**src/rtl/axil2native_adapter.sv**
```systemverilog
// AXI4-Lite slave to native-bus master bridge: one native request per accepted
// AXI-Lite read or write, with AW/W buffering and held B/R responses.
module axil2native_adapter #(
    parameter int DATA_WIDTH = 32,
    parameter int ADDR_WIDTH = 32,
    parameter int STRB_WIDTH = DATA_WIDTH / 8
) (
    input  logic                  clk,
    input  logic                  rst,
    input  logic                  s_axi_awvalid,
    output logic                  s_axi_awready,
    input  logic [ADDR_WIDTH-1:0] s_axi_awaddr,
    input  logic [2:0]            s_axi_awprot,
    input  logic                  s_axi_wvalid,
    output logic                  s_axi_wready,
    input  logic [DATA_WIDTH-1:0] s_axi_wdata,
    input  logic [STRB_WIDTH-1:0] s_axi_wstrb,
    output logic                  s_axi_bvalid,
    input  logic                  s_axi_bready,
    output logic [1:0]            s_axi_bresp,
    input  logic                  s_axi_arvalid,
    output logic                  s_axi_arready,
    input  logic [ADDR_WIDTH-1:0] s_axi_araddr,
    input  logic [2:0]            s_axi_arprot,
    output logic                  s_axi_rvalid,
    input  logic                  s_axi_rready,
    output logic [DATA_WIDTH-1:0] s_axi_rdata,
    output logic [1:0]            s_axi_rresp,
    output logic                  native_valid,
    output logic                  native_instr,
    input  logic                  native_ready,
    output logic [ADDR_WIDTH-1:0] native_addr,
    output logic [DATA_WIDTH-1:0] native_wdata,
    output logic [STRB_WIDTH-1:0] native_wstrb,
    input  logic [DATA_WIDTH-1:0] native_rdata
);

    typedef enum logic [2:0] {IDLE, WRITE, READ, WRESP, RRESP} state_t;

    state_t                state_q, state_d;
    logic                  aw_full_q, aw_full_d;
    logic                  w_full_q, w_full_d;
    logic                  prefer_rd_q, prefer_rd_d;
    logic [ADDR_WIDTH-1:0] awaddr_q, awaddr_d;
    logic [DATA_WIDTH-1:0] wdata_q, wdata_d;
    logic [STRB_WIDTH-1:0] wstrb_q, wstrb_d;
    logic                  nvalid_q, nvalid_d;
    logic                  ninstr_q, ninstr_d;
    logic [ADDR_WIDTH-1:0] naddr_q, naddr_d;
    logic [DATA_WIDTH-1:0] nwdata_q, nwdata_d;
    logic [STRB_WIDTH-1:0] nwstrb_q, nwstrb_d;
    logic                  bvalid_q, bvalid_d;
    logic                  rvalid_q, rvalid_d;
    logic [DATA_WIDTH-1:0] rdata_q, rdata_d;
    logic                  write_ready;
    logic                  unused_prot;

    assign unused_prot   = ^{s_axi_awprot, s_axi_arprot[1:0]};
    assign write_ready   = aw_full_q && w_full_q;

    // A buffered write blocks reads only when it is the write's turn to win
    assign s_axi_awready = !aw_full_q;
    assign s_axi_wready  = !w_full_q;
    assign s_axi_arready = (state_q == IDLE) && (!write_ready || prefer_rd_q);

    assign s_axi_bvalid  = bvalid_q;
    assign s_axi_bresp   = 2'b00;
    assign s_axi_rvalid  = rvalid_q;
    assign s_axi_rdata   = rdata_q;
    assign s_axi_rresp   = 2'b00;
    assign native_valid  = nvalid_q;
    assign native_instr  = ninstr_q;
    assign native_addr   = naddr_q;
    assign native_wdata  = nwdata_q;
    assign native_wstrb  = nwstrb_q;

    always_comb begin
        state_d     = state_q;
        aw_full_d   = aw_full_q;
        w_full_d    = w_full_q;
        prefer_rd_d = prefer_rd_q;
        awaddr_d    = awaddr_q;
        wdata_d     = wdata_q;
        wstrb_d     = wstrb_q;
        nvalid_d    = nvalid_q;
        ninstr_d    = ninstr_q;
        naddr_d     = naddr_q;
        nwdata_d    = nwdata_q;
        nwstrb_d    = nwstrb_q;
        bvalid_d    = bvalid_q;
        rvalid_d    = rvalid_q;
        rdata_d     = rdata_q;

        if (s_axi_awvalid && !aw_full_q) begin
            aw_full_d = 1'b1;
            awaddr_d  = s_axi_awaddr;
        end
        if (s_axi_wvalid && !w_full_q) begin
            w_full_d = 1'b1;
            wdata_d  = s_axi_wdata;
            wstrb_d  = s_axi_wstrb;
        end

        case (state_q)
            IDLE: begin
                if (write_ready && !(prefer_rd_q && s_axi_arvalid)) begin
                    state_d  = WRITE;
                    nvalid_d = 1'b1;
                    naddr_d  = awaddr_q;
                    nwdata_d = wdata_q;
                    nwstrb_d = wstrb_q;
                    ninstr_d = 1'b0;
                end else if (s_axi_arvalid && s_axi_arready) begin
                    state_d  = READ;
                    nvalid_d = 1'b1;
                    naddr_d  = s_axi_araddr;
                    nwstrb_d = '0;
                    ninstr_d = s_axi_arprot[2];
                end
            end
            WRITE: begin
                if (native_ready) begin
                    state_d     = WRESP;
                    nvalid_d    = 1'b0;
                    bvalid_d    = 1'b1;
                    aw_full_d   = 1'b0;
                    w_full_d    = 1'b0;
                    prefer_rd_d = 1'b1;
                end
            end
            READ: begin
                if (native_ready) begin
                    state_d     = RRESP;
                    nvalid_d    = 1'b0;
                    rvalid_d    = 1'b1;
                    rdata_d     = native_rdata;
                    prefer_rd_d = 1'b0;
                end
            end
            WRESP: begin
                if (s_axi_bready) begin
                    state_d  = IDLE;
                    bvalid_d = 1'b0;
                end
            end
            RRESP: begin
                if (s_axi_rready) begin
                    state_d  = IDLE;
                    rvalid_d = 1'b0;
                end
            end
            default: state_d = IDLE;
        endcase
    end

    // Reset drops any in-flight native request and discards buffered AW/W
    always_ff @(posedge clk) begin
        if (rst) begin
            state_q     <= IDLE;
            aw_full_q   <= 1'b0;
            w_full_q    <= 1'b0;
            prefer_rd_q <= 1'b0;
            awaddr_q    <= '0;
            wdata_q     <= '0;
            wstrb_q     <= '0;
            nvalid_q    <= 1'b0;
            ninstr_q    <= 1'b0;
            naddr_q     <= '0;
            nwdata_q    <= '0;
            nwstrb_q    <= '0;
            bvalid_q    <= 1'b0;
            rvalid_q    <= 1'b0;
            rdata_q     <= '0;
        end else begin
            state_q     <= state_d;
            aw_full_q   <= aw_full_d;
            w_full_q    <= w_full_d;
            prefer_rd_q <= prefer_rd_d;
            awaddr_q    <= awaddr_d;
            wdata_q     <= wdata_d;
            wstrb_q     <= wstrb_d;
            nvalid_q    <= nvalid_d;
            ninstr_q    <= ninstr_d;
            naddr_q     <= naddr_d;
            nwdata_q    <= nwdata_d;
            nwstrb_q    <= nwstrb_d;
            bvalid_q    <= bvalid_d;
            rvalid_q    <= rvalid_d;
            rdata_q     <= rdata_d;
        end
    end

endmodule

```
**config.mk**
```make
export PLATFORM = asap7
export DESIGN_NAME = axil2native_adapter
export DESIGN_NICKNAME = d
export VERILOG_FILES = /design/src/rtl/axil2native_adapter.sv
export SDC_FILE = /design/constraint.sdc
export NUM_CORES = 1
export LEC_CHECK = 0
export BUFFER_PORTS_ARGS = -buffer_cell BUFx2_ASAP7_75t_R
export CAP_MARGIN = 40
export CORE_ASPECT_RATIO = 1.75
export CORE_MARGIN = 1.5
export CORE_UTILIZATION = 25
export CORNER = WC
export DETAILED_ROUTE_END_ITERATION = 16
export PLACE_DENSITY = 0.52
export RECOVER_POWER = 50
export SETUP_SLACK_MARGIN = 2.0
export SYNTH_ARGS = -nofsm -noshare
export SYNTH_HDL_FRONTEND = slang
export SYNTH_SLANG_ARGS = --single-unit
```
**constraint.sdc**
```tcl
# times in ps, capacitances in fF
create_clock -name clk -period 911 [get_ports clk]
set_input_delay 45.55 -clock clk [delete_from_list [all_inputs] [get_ports clk]]
set_output_delay 45.55 -clock clk [all_outputs]
set_load 10 [all_outputs]
```
==> results of run 1 <==
[power groups by stage]
stage               clock network [mW]  registers, mW  logic [mW]
global route                     0.205          0.238       0.207
global placement                     0          0.242       0.189
finish                           0.195          0.237       0.197
detailed placement                   0          0.242       0.189
floorplan                            0          0.241       0.169
CTS                              0.200          0.237       0.200
[worst register-to-register path, delay by kind of cell, from the launching register on]
kind / cells / stage delay, ps
buf+inv: 2 / 161
flops: 1 / 107
simple gates: 2 / 101
compound gates: 3 / 174
[state kept, by name (all words and copies together) (netlist names), 3 cells and up]
name and count:
wstrb_q 4, native_wstrb 4, s_axi_rdata 32, wdata_q 32, state_q 3, native_addr 32
native_wdata 32, awaddr_q 32
[routing by layer]
layer	up-vias	share of wire [%]	GRT usage, %
M2	4281	41	11.8
M3	439	44	10.1
M7	-	0	0
M6	0	0	0
M5	0	4.2	2.01
M1	3352	-	-
M4	106	11	2.98
[cell type report]
type                    instances  area (sq um)
fillers                      2071           316
flip-flops and latches        178          51.9
multi-input cells             415          44.5
repair buffers                426          31.2
clock buffers                  24          6.44
well taps                     210          6.12
inverters                     115          5.09
clock inverters                 7         0.539
tie cells                       4         0.175
[logic make-up after synthesis]
group                  count (synthesis)  synth area share [%]
AND/OR/NAND/NOR                      194                  14.6
flip-flops                           178                  44.5
AO/OA/AOI/OAI                        221                  23.6
other                                  1                0.0375
buffers and inverters                315                  17.3
[Yosys cell counts]
cell type	instances	area share, %
AND2x2	9	0.68
OA21x2	3	0.26
NOR2x1	2	0.15
AO21x1	9	0.68
BUFx4f	4	0.40
AOI211x1	32	4.8
OR2x2	34	2.6
TIELOx1	1	0.038
AOI21x1	4	0.40
INVx1	115	4.3
BUFx2	188	12
NAND2x1	138	10
AND3x2	1	0.088
OR4x1	2	0.18
AO21x2	1	0.088
BUFx3	3	0.22
OR3x1	5	0.38
OA211x2	167	17
AOI22x1	1	0.13
DFFHQNx1	178	45
AND4x1	1	0.088
BUFx6f	5	0.63
OAI22x1	4	0.50
AND3x1	2	0.15
[metrics by stage]
step / cell area (sq um) / util (%) / power (mW) / std cells / hold slack (ps)
finish: 146 / 31.6 / 0.629 / 1379 / 7.30
global route: 146 / 31.6 / 0.650 / 1379 / 0.177
CTS: 146 / 31.6 / 0.636 / 1378 / 0.326
detailed placement: 127 / 27.4 / 0.431 / 1177 / 84.9
global placement: 127 / 27.4 / 0.431 / 1177 / 85.6
floorplan: 117 / - / 0.410 / 912 / 62.8
[how the worst max path moves through the flow]
stage	startpoint	end	slack (ps)	cells past startpoint
after floorplan	w_full_q	native_addr[13]	414	7
after global placement	w_full_q	native_addr[8]	382	6
after detailed placement	w_full_q	native_addr[5]	379	6
after CTS	w_full_q	native_addr[9]	346	7
after global routing	w_full_q	native_addr[9]	322	7
final	w_full_q	native_addr[9]	346	7
==> metrics, run 1 <==
status=complete, but fails checks; violated checks=max-slew violations; Leak Pwr=approximately 1800 nW; DR WL M4=~300 microns; setup_tns=0 ps; Post-CTS Hold Fix Bufs=170; CTS tree=built; period utilisation layout=62.1%; unrepaired setup endpoints after global routing=no; vias per cell=about 5.9; worst slew pin tran=438 ps; insertion delay to the later sink of the worst-skew pair=117 ps; sw power=approximately 0.21 mW; CTS Buffer Depth=2; most frequent cells in the layout=423 x BUFx2, 178 x DFFHQNx1, 167 x OA211x2, 138 x NAND2x1, 113 x INVx1; grt ovf=0; synth warn=1; gr usage total=5.46%; Layout Area Growth over Synthesis=25.2%; Mapped Area=about 120 sq um; CORE AREA=462 sq um; Final min period=565 ps; r2r setup slk=346 ps; Crit-path slowest cell=BUFx3; Final Max Tran Viols=65; largest net degree at the start of global routing=86; clock sink total=178; vias in the first global route=7841; setup ws final=346 ps; DIE HEIGHT=31.6 microns; number of hold violations in the final report=0; crit-path max cell delay=124 ps; RR Endpoint=native_addr[9]; I/O Pins=257; worst hold start=s_axi_wdata[28]; fmax=1770 MHz; first-pass GRT wire length=4220 microns; commonest non-fill, non-tap cell in the layout=BUFx2; Rows=between 100 and 150; CP max FO=43; power per cell area=4310 nW/um^2; Clk pwr share=a little under a third; vias=8178; IO Port Bufs=between 200 and 250; FF-to-FF Start=w_full_q; critical path startpoint category=flip-flop; TritonCTS buffer count=17; Flop pwr share=37.7%; Post-Route WL=2770 microns; Bufs and invs on worst path=2; Logic pwr share=31.4%; Net Sw Frac=34.1%; post-cts sizing count=0; Worst Hold End=wdata_q[28]; CTS clock-pin slew for the worst setup and hold paths=22 ps; Post-DRT Antenna Nets=0; Die Area=610 sq um; max_cap viols=0; final setup fails=0; Setup CP Type=reg -> reg; syn_area_per_cell=between 0.1 and 0.15 sq um; CTS root buffer=BUFx8; cell count after synthesis=909; # H-tree levels=4; CP delay by family, top=compound AO/OA/AOI/OAI gates; worst hold stages=3; final net count=1303; Pint=0.413 mW; Yosys reg bits=roughly 180; die width=19.3 microns; routed wl M3=1220 microns; wire length on M2=1130 microns; DP HPWL=1910 microns; maximum vdd drop=approximately 2.4 mV; sequential area share after synthesis=approximately 45%; Critical Path End Type=flip-flop; library cells used by synthesis=24; Min-Delay Path Class=in -> reg; # DRC=0; # Post-CTS Setup Buffers=0; Slew Limit Headroom=-37.0%; clock skew=10.3 ps; Initial Util=25.2%; worst reg2reg path depth=7; CP required=just over 1000 ps; share of cells above drive strength 1=roughly 58%; crit path DAT=660 ps; CP cell instances=OR2x2 -> AO21x2 -> BUFx3 -> NAND2x1 -> OA211x2 -> AOI211x1 -> BUFx2; WL/cell=2.01 microns; n_diodes=0; Placement Setup Slack=379 ps; Detailed Routing Iterations Pass 1=4; DR iter-0 viols=167; GPL Wtd Cong=0.525
No activity file was read; power rests on OpenSTA's default activity.
==> run 2, diff against run 1 <==
- PLACE_DENSITY: 0.52 -> 0.53
- clock period: 911 -> 510 ps (I/O delays scaled with it)
==> metrics, run 2 (synthesis results as in run 1) <==
vias per cell=5.79; gr usage total=5.66%; number of hold violations in the final report=0; FF-to-FF Start=aw_full_q; Detailed Routing Iterations Pass 1=4; critical path startpoint category=flip-flop; insertion delay to the later sink of the worst-skew pair=116 ps; Placement Setup Slack=41.0 ps; Rows=roughly 110; Critical Path End Type=flip-flop; status=completed; Sequential cell area=approximately 52 sq um; CTS root buffer=BUFx8; CP max FO=36; DP HPWL=2000 microns; Post-DRT Antenna Nets=0; I/O Pins=around 260; Layout Area Growth over Synthesis=32.3%; first-pass GRT wire length=4370 microns; wire length on M2=between 1000 and 1500 microns; fmax=2120 MHz; # DRC=0; max_cap viols=0; setup ws final=approximately 38 ps; DR WL M4=289 microns; Power Total=1.16 mW; Final Max Tran Viols=0; IO Port Bufs=~250; Die Area=just over 600 sq um; vias=8502; CTS Buffer Depth=2; CTS clock-pin slew for the worst setup and hold paths=21 ps; grt ovf=0; most frequent cells in the layout=499 x BUFx2, 178 x DFFHQNx1, 167 x OA211x2, 138 x NAND2x1, 113 x INVx1; DR iter-0 viols=189; final net count=1391; worst hold start=s_axi_araddr[18]; Leak Pwr=1890 nW; setup_tns=0 ps; CORE AREA=462 sq um; Post-Route WL=roughly 2900 microns; GPL Wtd Cong=0.531; Initial Util=25.2%; Setup CP Type=reg -> reg; TritonCTS buffer count=17; vias in the first global route=between 8000 and 9000; Filler Cells Inserted=between 2000 and 2500; period utilisation layout=92.6%; commonest non-fill, non-tap cell in the layout=BUFx2; CTS tree=built; share of cells above drive strength 1=60.7%; die width=between 15 and 20 microns; CP required=593 ps; clock skew=just under 10 ps; # H-tree levels=4; Multi-input gate area=44.5 sq um; DIE HEIGHT=31.6 microns; power per cell area=between 7000 and 8000 nW/um^2; largest net degree at the start of global routing=65; clock sink total=roughly 180; final setup fails=0; maximum vdd drop=roughly 3.4 mV; Slew Limit Headroom=~3.5%; unrepaired setup endpoints after global routing=no; Min-Delay Path Class=in -> reg; Final min period=472 ps; # Post-CTS Setup Buffers=0; Critical Path Start=aw_full_q; routed wl M3=1320 microns; WL/cell=1.94 microns; crit path DAT=556 ps; n_diodes=0; worst slew pin tran=309 ps
## run 2: metrics by stage
step | instance area, sq um | instances | hold WS (ps) | util (%)
final | 154 | 1468 | 5.24 | 33.4
after global placement | 128 | 1195 | 73.2 | 27.8
after CTS | 154 | 1468 | 0.414 | 33.4
after detailed placement | 128 | 1195 | 72.8 | 27.8
after global routing | 154 | 1468 | 1.32 | 33.4
after floorplan | 117 | 912 | 42.7 | -
## run 2: final cells by class
cell class | count | area share (%)
Tie cell | 4 | 0.113
Timing Repair Buffer | 514 | 24.7
Clock buffer | 23 | 4.39
Sequential cell | 178 | 33.6
Tap cell | 210 | 3.97
Multi-Input combinational cell | 415 | 28.8
Clock inverter | 9 | 1.02
Inverter | 115 | 3.30
## run 2: what timing repair did
action / in CTS / in global routing
endpoints found under the hold margin: 137 / 0
hold buffers: 241 / 0
gates resized for setup: 0 / 0
## run 2: final timing paths
path                           to  slack, ps  cells after the start
setup / recovery  native_addr[11]         38                      5
hold reg to reg    native_addr[2]         85                      1
hold / removal    native_addr[18]          5                      5
setup reg to reg  native_addr[11]         38                      5
## run 2: worst max-delay path, stage by stage, from the launching register on
cell      delay, ps
DFFHQNx1        107
OR2x2            55
OA21x2           46
AO21x2          100
OA211x2         100
AOI211x1         24
## run 2: per-layer routing
metal  GRT usage [%]  vias up  part of all wire (%)
M7                 0        -                     0
M6                 0        0                     0
M5              2.06        0                   4.2
M4              2.87      105                    10
M3              11.0      438                    46
M2              11.8     4430                    39
M1                 -     3529                     -
## run 2: power by group
part,switching (mW),leakage [nW],internal (mW)
sequential,0.0222,486,0.398
combinational,0.229,1240,0.134
clock,0.147,164,0.233
==> run 3, diff against run 2 <==
- BUFFER_PORTS_ARGS: -buffer_cell BUFx2_ASAP7_75t_R -> unset
- DONT_BUFFER_PORTS: unset -> 1
- PLACE_DENSITY: 0.53 -> unset
==> metrics, run 3 (synthesis results as in run 1) <==
I/O Pins=approximately 260; CP max FO=36; Post-DRT Antenna Nets=0; maximum vdd drop=3.53 mV; crit path DAT=around 600 ps; Bufs and invs on worst path=1; GPL Wtd Cong=0.539; worst slew pin tran=227 ps; Rows=105; Post-Route WL=roughly 3000 microns; crit-path max cell delay=114 ps; WL/cell=around 2.2 microns; DP HPWL=around 1900 microns; status=completed; DR iter-0 viols=165; critical path startpoint category=flip-flop; Final Max Tran Viols=0; CORE AREA=between 400 and 500 sq um; Critical Path End Type=flip-flop; IO Port Bufs=0; grt ovf=0; Power Total=1.14 mW; vias in the first global route=7275; vias per cell=6.26; share of cells above drive strength 1=57.2%; commonest non-fill, non-tap cell in the layout=BUFx2; unrepaired setup endpoints after global routing=yes; number of hold violations in the final report=0; TritonCTS buffer count=17; CTS Buffer Depth=2; CP cell instances=AND3x2 -> OA211x2 -> AO21x2 -> OA211x2 -> AOI211x1 -> BUFx2; Setup CP Type=reg -> reg; die width=19.3 microns; r2r setup slk=4 ps; final setup fails=0; final net count=1286; Slew Limit Headroom=29.0%; Non-Filler Instances=between 1000 and 1500; Critical path destination=native_addr[7]; max_cap viols=0; CTS root buffer=BUFx8; CP required=603 ps; CP delay by family, top=compound AO/OA/AOI/OAI gates; clock sink total=178; Die Area=~600 sq um; CP Depth=6; period utilisation layout=between 90 and 100%; worst reg2reg path depth=6; Min-Delay Path Class=in -> reg; Final min period=506 ps; most frequent cells in the layout=399 x BUFx2, 178 x DFFHQNx1, 167 x OA211x2, 138 x NAND2x1, 114 x INVx1; # Post-CTS Setup Buffers=0; vias=8536; clock skew=around 10 ps; power per cell area=7750 nW/um^2; Layout Area Growth over Synthesis=26.1%; DP Cell Count=947; RR Endpoint=native_addr[7]; DIE HEIGHT=~32 microns; critical path's most frequent cell=OA211x2; insertion delay to the later sink of the worst-skew pair=119 ps; gr usage total=5.34%; FF-to-FF Start=state_q[2]; hold_ws=4.81 ps; Initial Util=about 25%; fmax=1980 MHz; # DRC=0; first-pass GRT wire length=4040 microns; Critical Path Start=state_q[2]; Crit-path slowest cell=DFFHQNx1; n_diodes=0; Detailed Routing Iterations Pass 1=4; largest net degree at the start of global routing=65; Leak Pwr=1760 nW; CTS clock-pin slew for the worst setup and hold paths=between 20 and 25 ps; CTS tree=built; # H-tree levels=4
-- run 3: cell type report --
class / count / area (sq um)
inverter: 115 / 5.07
sequential: 178 / 51.9
clock inverter: 13 / 2.93
timing repair buffer: 409 / 30.4
multi-input combinational: 415 / 44.5
tie: 4 / 0.175
tap: 210 / 6.12
fill: 1878 / 315
clock buffer: 19 / 5.95
-- run 3: per-stage QoR --
stage | setup TNS (ps) | worst slack [ps] | instance area (sq um) | utilization (%)
floorplan | 0 | 13.4 | 117 | -
global placement | 0 | 39.7 | 110 | 23.9
detailed placement | 0 | 36.4 | 110 | 23.9
CTS | 0 | 6.30 | 134 | 28.9
global route | -149 | -15.4 | 147 | 31.8
finish | 0 | 4.39 | 147 | 31.8
-- run 3: power by group --
group | internal, mW | switching, mW
Combinational | 0.120 | 0.226
Clock | 0.213 | 0.157
Sequential | 0.398 | 0.0241
Total | 0.731 | 0.407
-- run 3: layer usage --
metal  vias up  part of all wire, %  routed length (microns)  global-route usage [%]
M7           -                    0                        0                       0
M6           0                    0                        0                       0
M5           0                  4.1                      121                    2.13
M4         113                   12                      361                    3.22
M3         586                   46                     1360                    10.1
M2        4518                   37                     1090                    10.8
M1        3319                    -                        -                       -
-- run 3: worst min-delay path by stage --
| stage | startpoint | end | cells past startpoint |
|---|---|---|---|
| finish | native_ready | s_axi_bvalid | 4 |
| global route | native_ready | s_axi_bvalid | 4 |
| CTS | s_axi_awaddr[25] | awaddr_q[25] | 1 |
| detailed placement | rst | native_addr[7] | 1 |
| global placement | rst | native_addr[5] | 1 |
| floorplan | s_axi_awvalid | aw_full_q | 1 |
-- run 3: tightest hold or removal path, delay by kind of cell --
family                 cells  cell delay, ps
buffers and inverters      1              28
AO/OA/AOI/OAI              2              60
AND/OR/NAND/NOR            1              27
-- run 3: timing repair --
| action | CTS | global route |
|---|---|---|
| hold buffers | 198 | 186 |
| endpoints found under the hold margin | 142 | 125 |
| setup endpoints to repair | 0 | 12 |
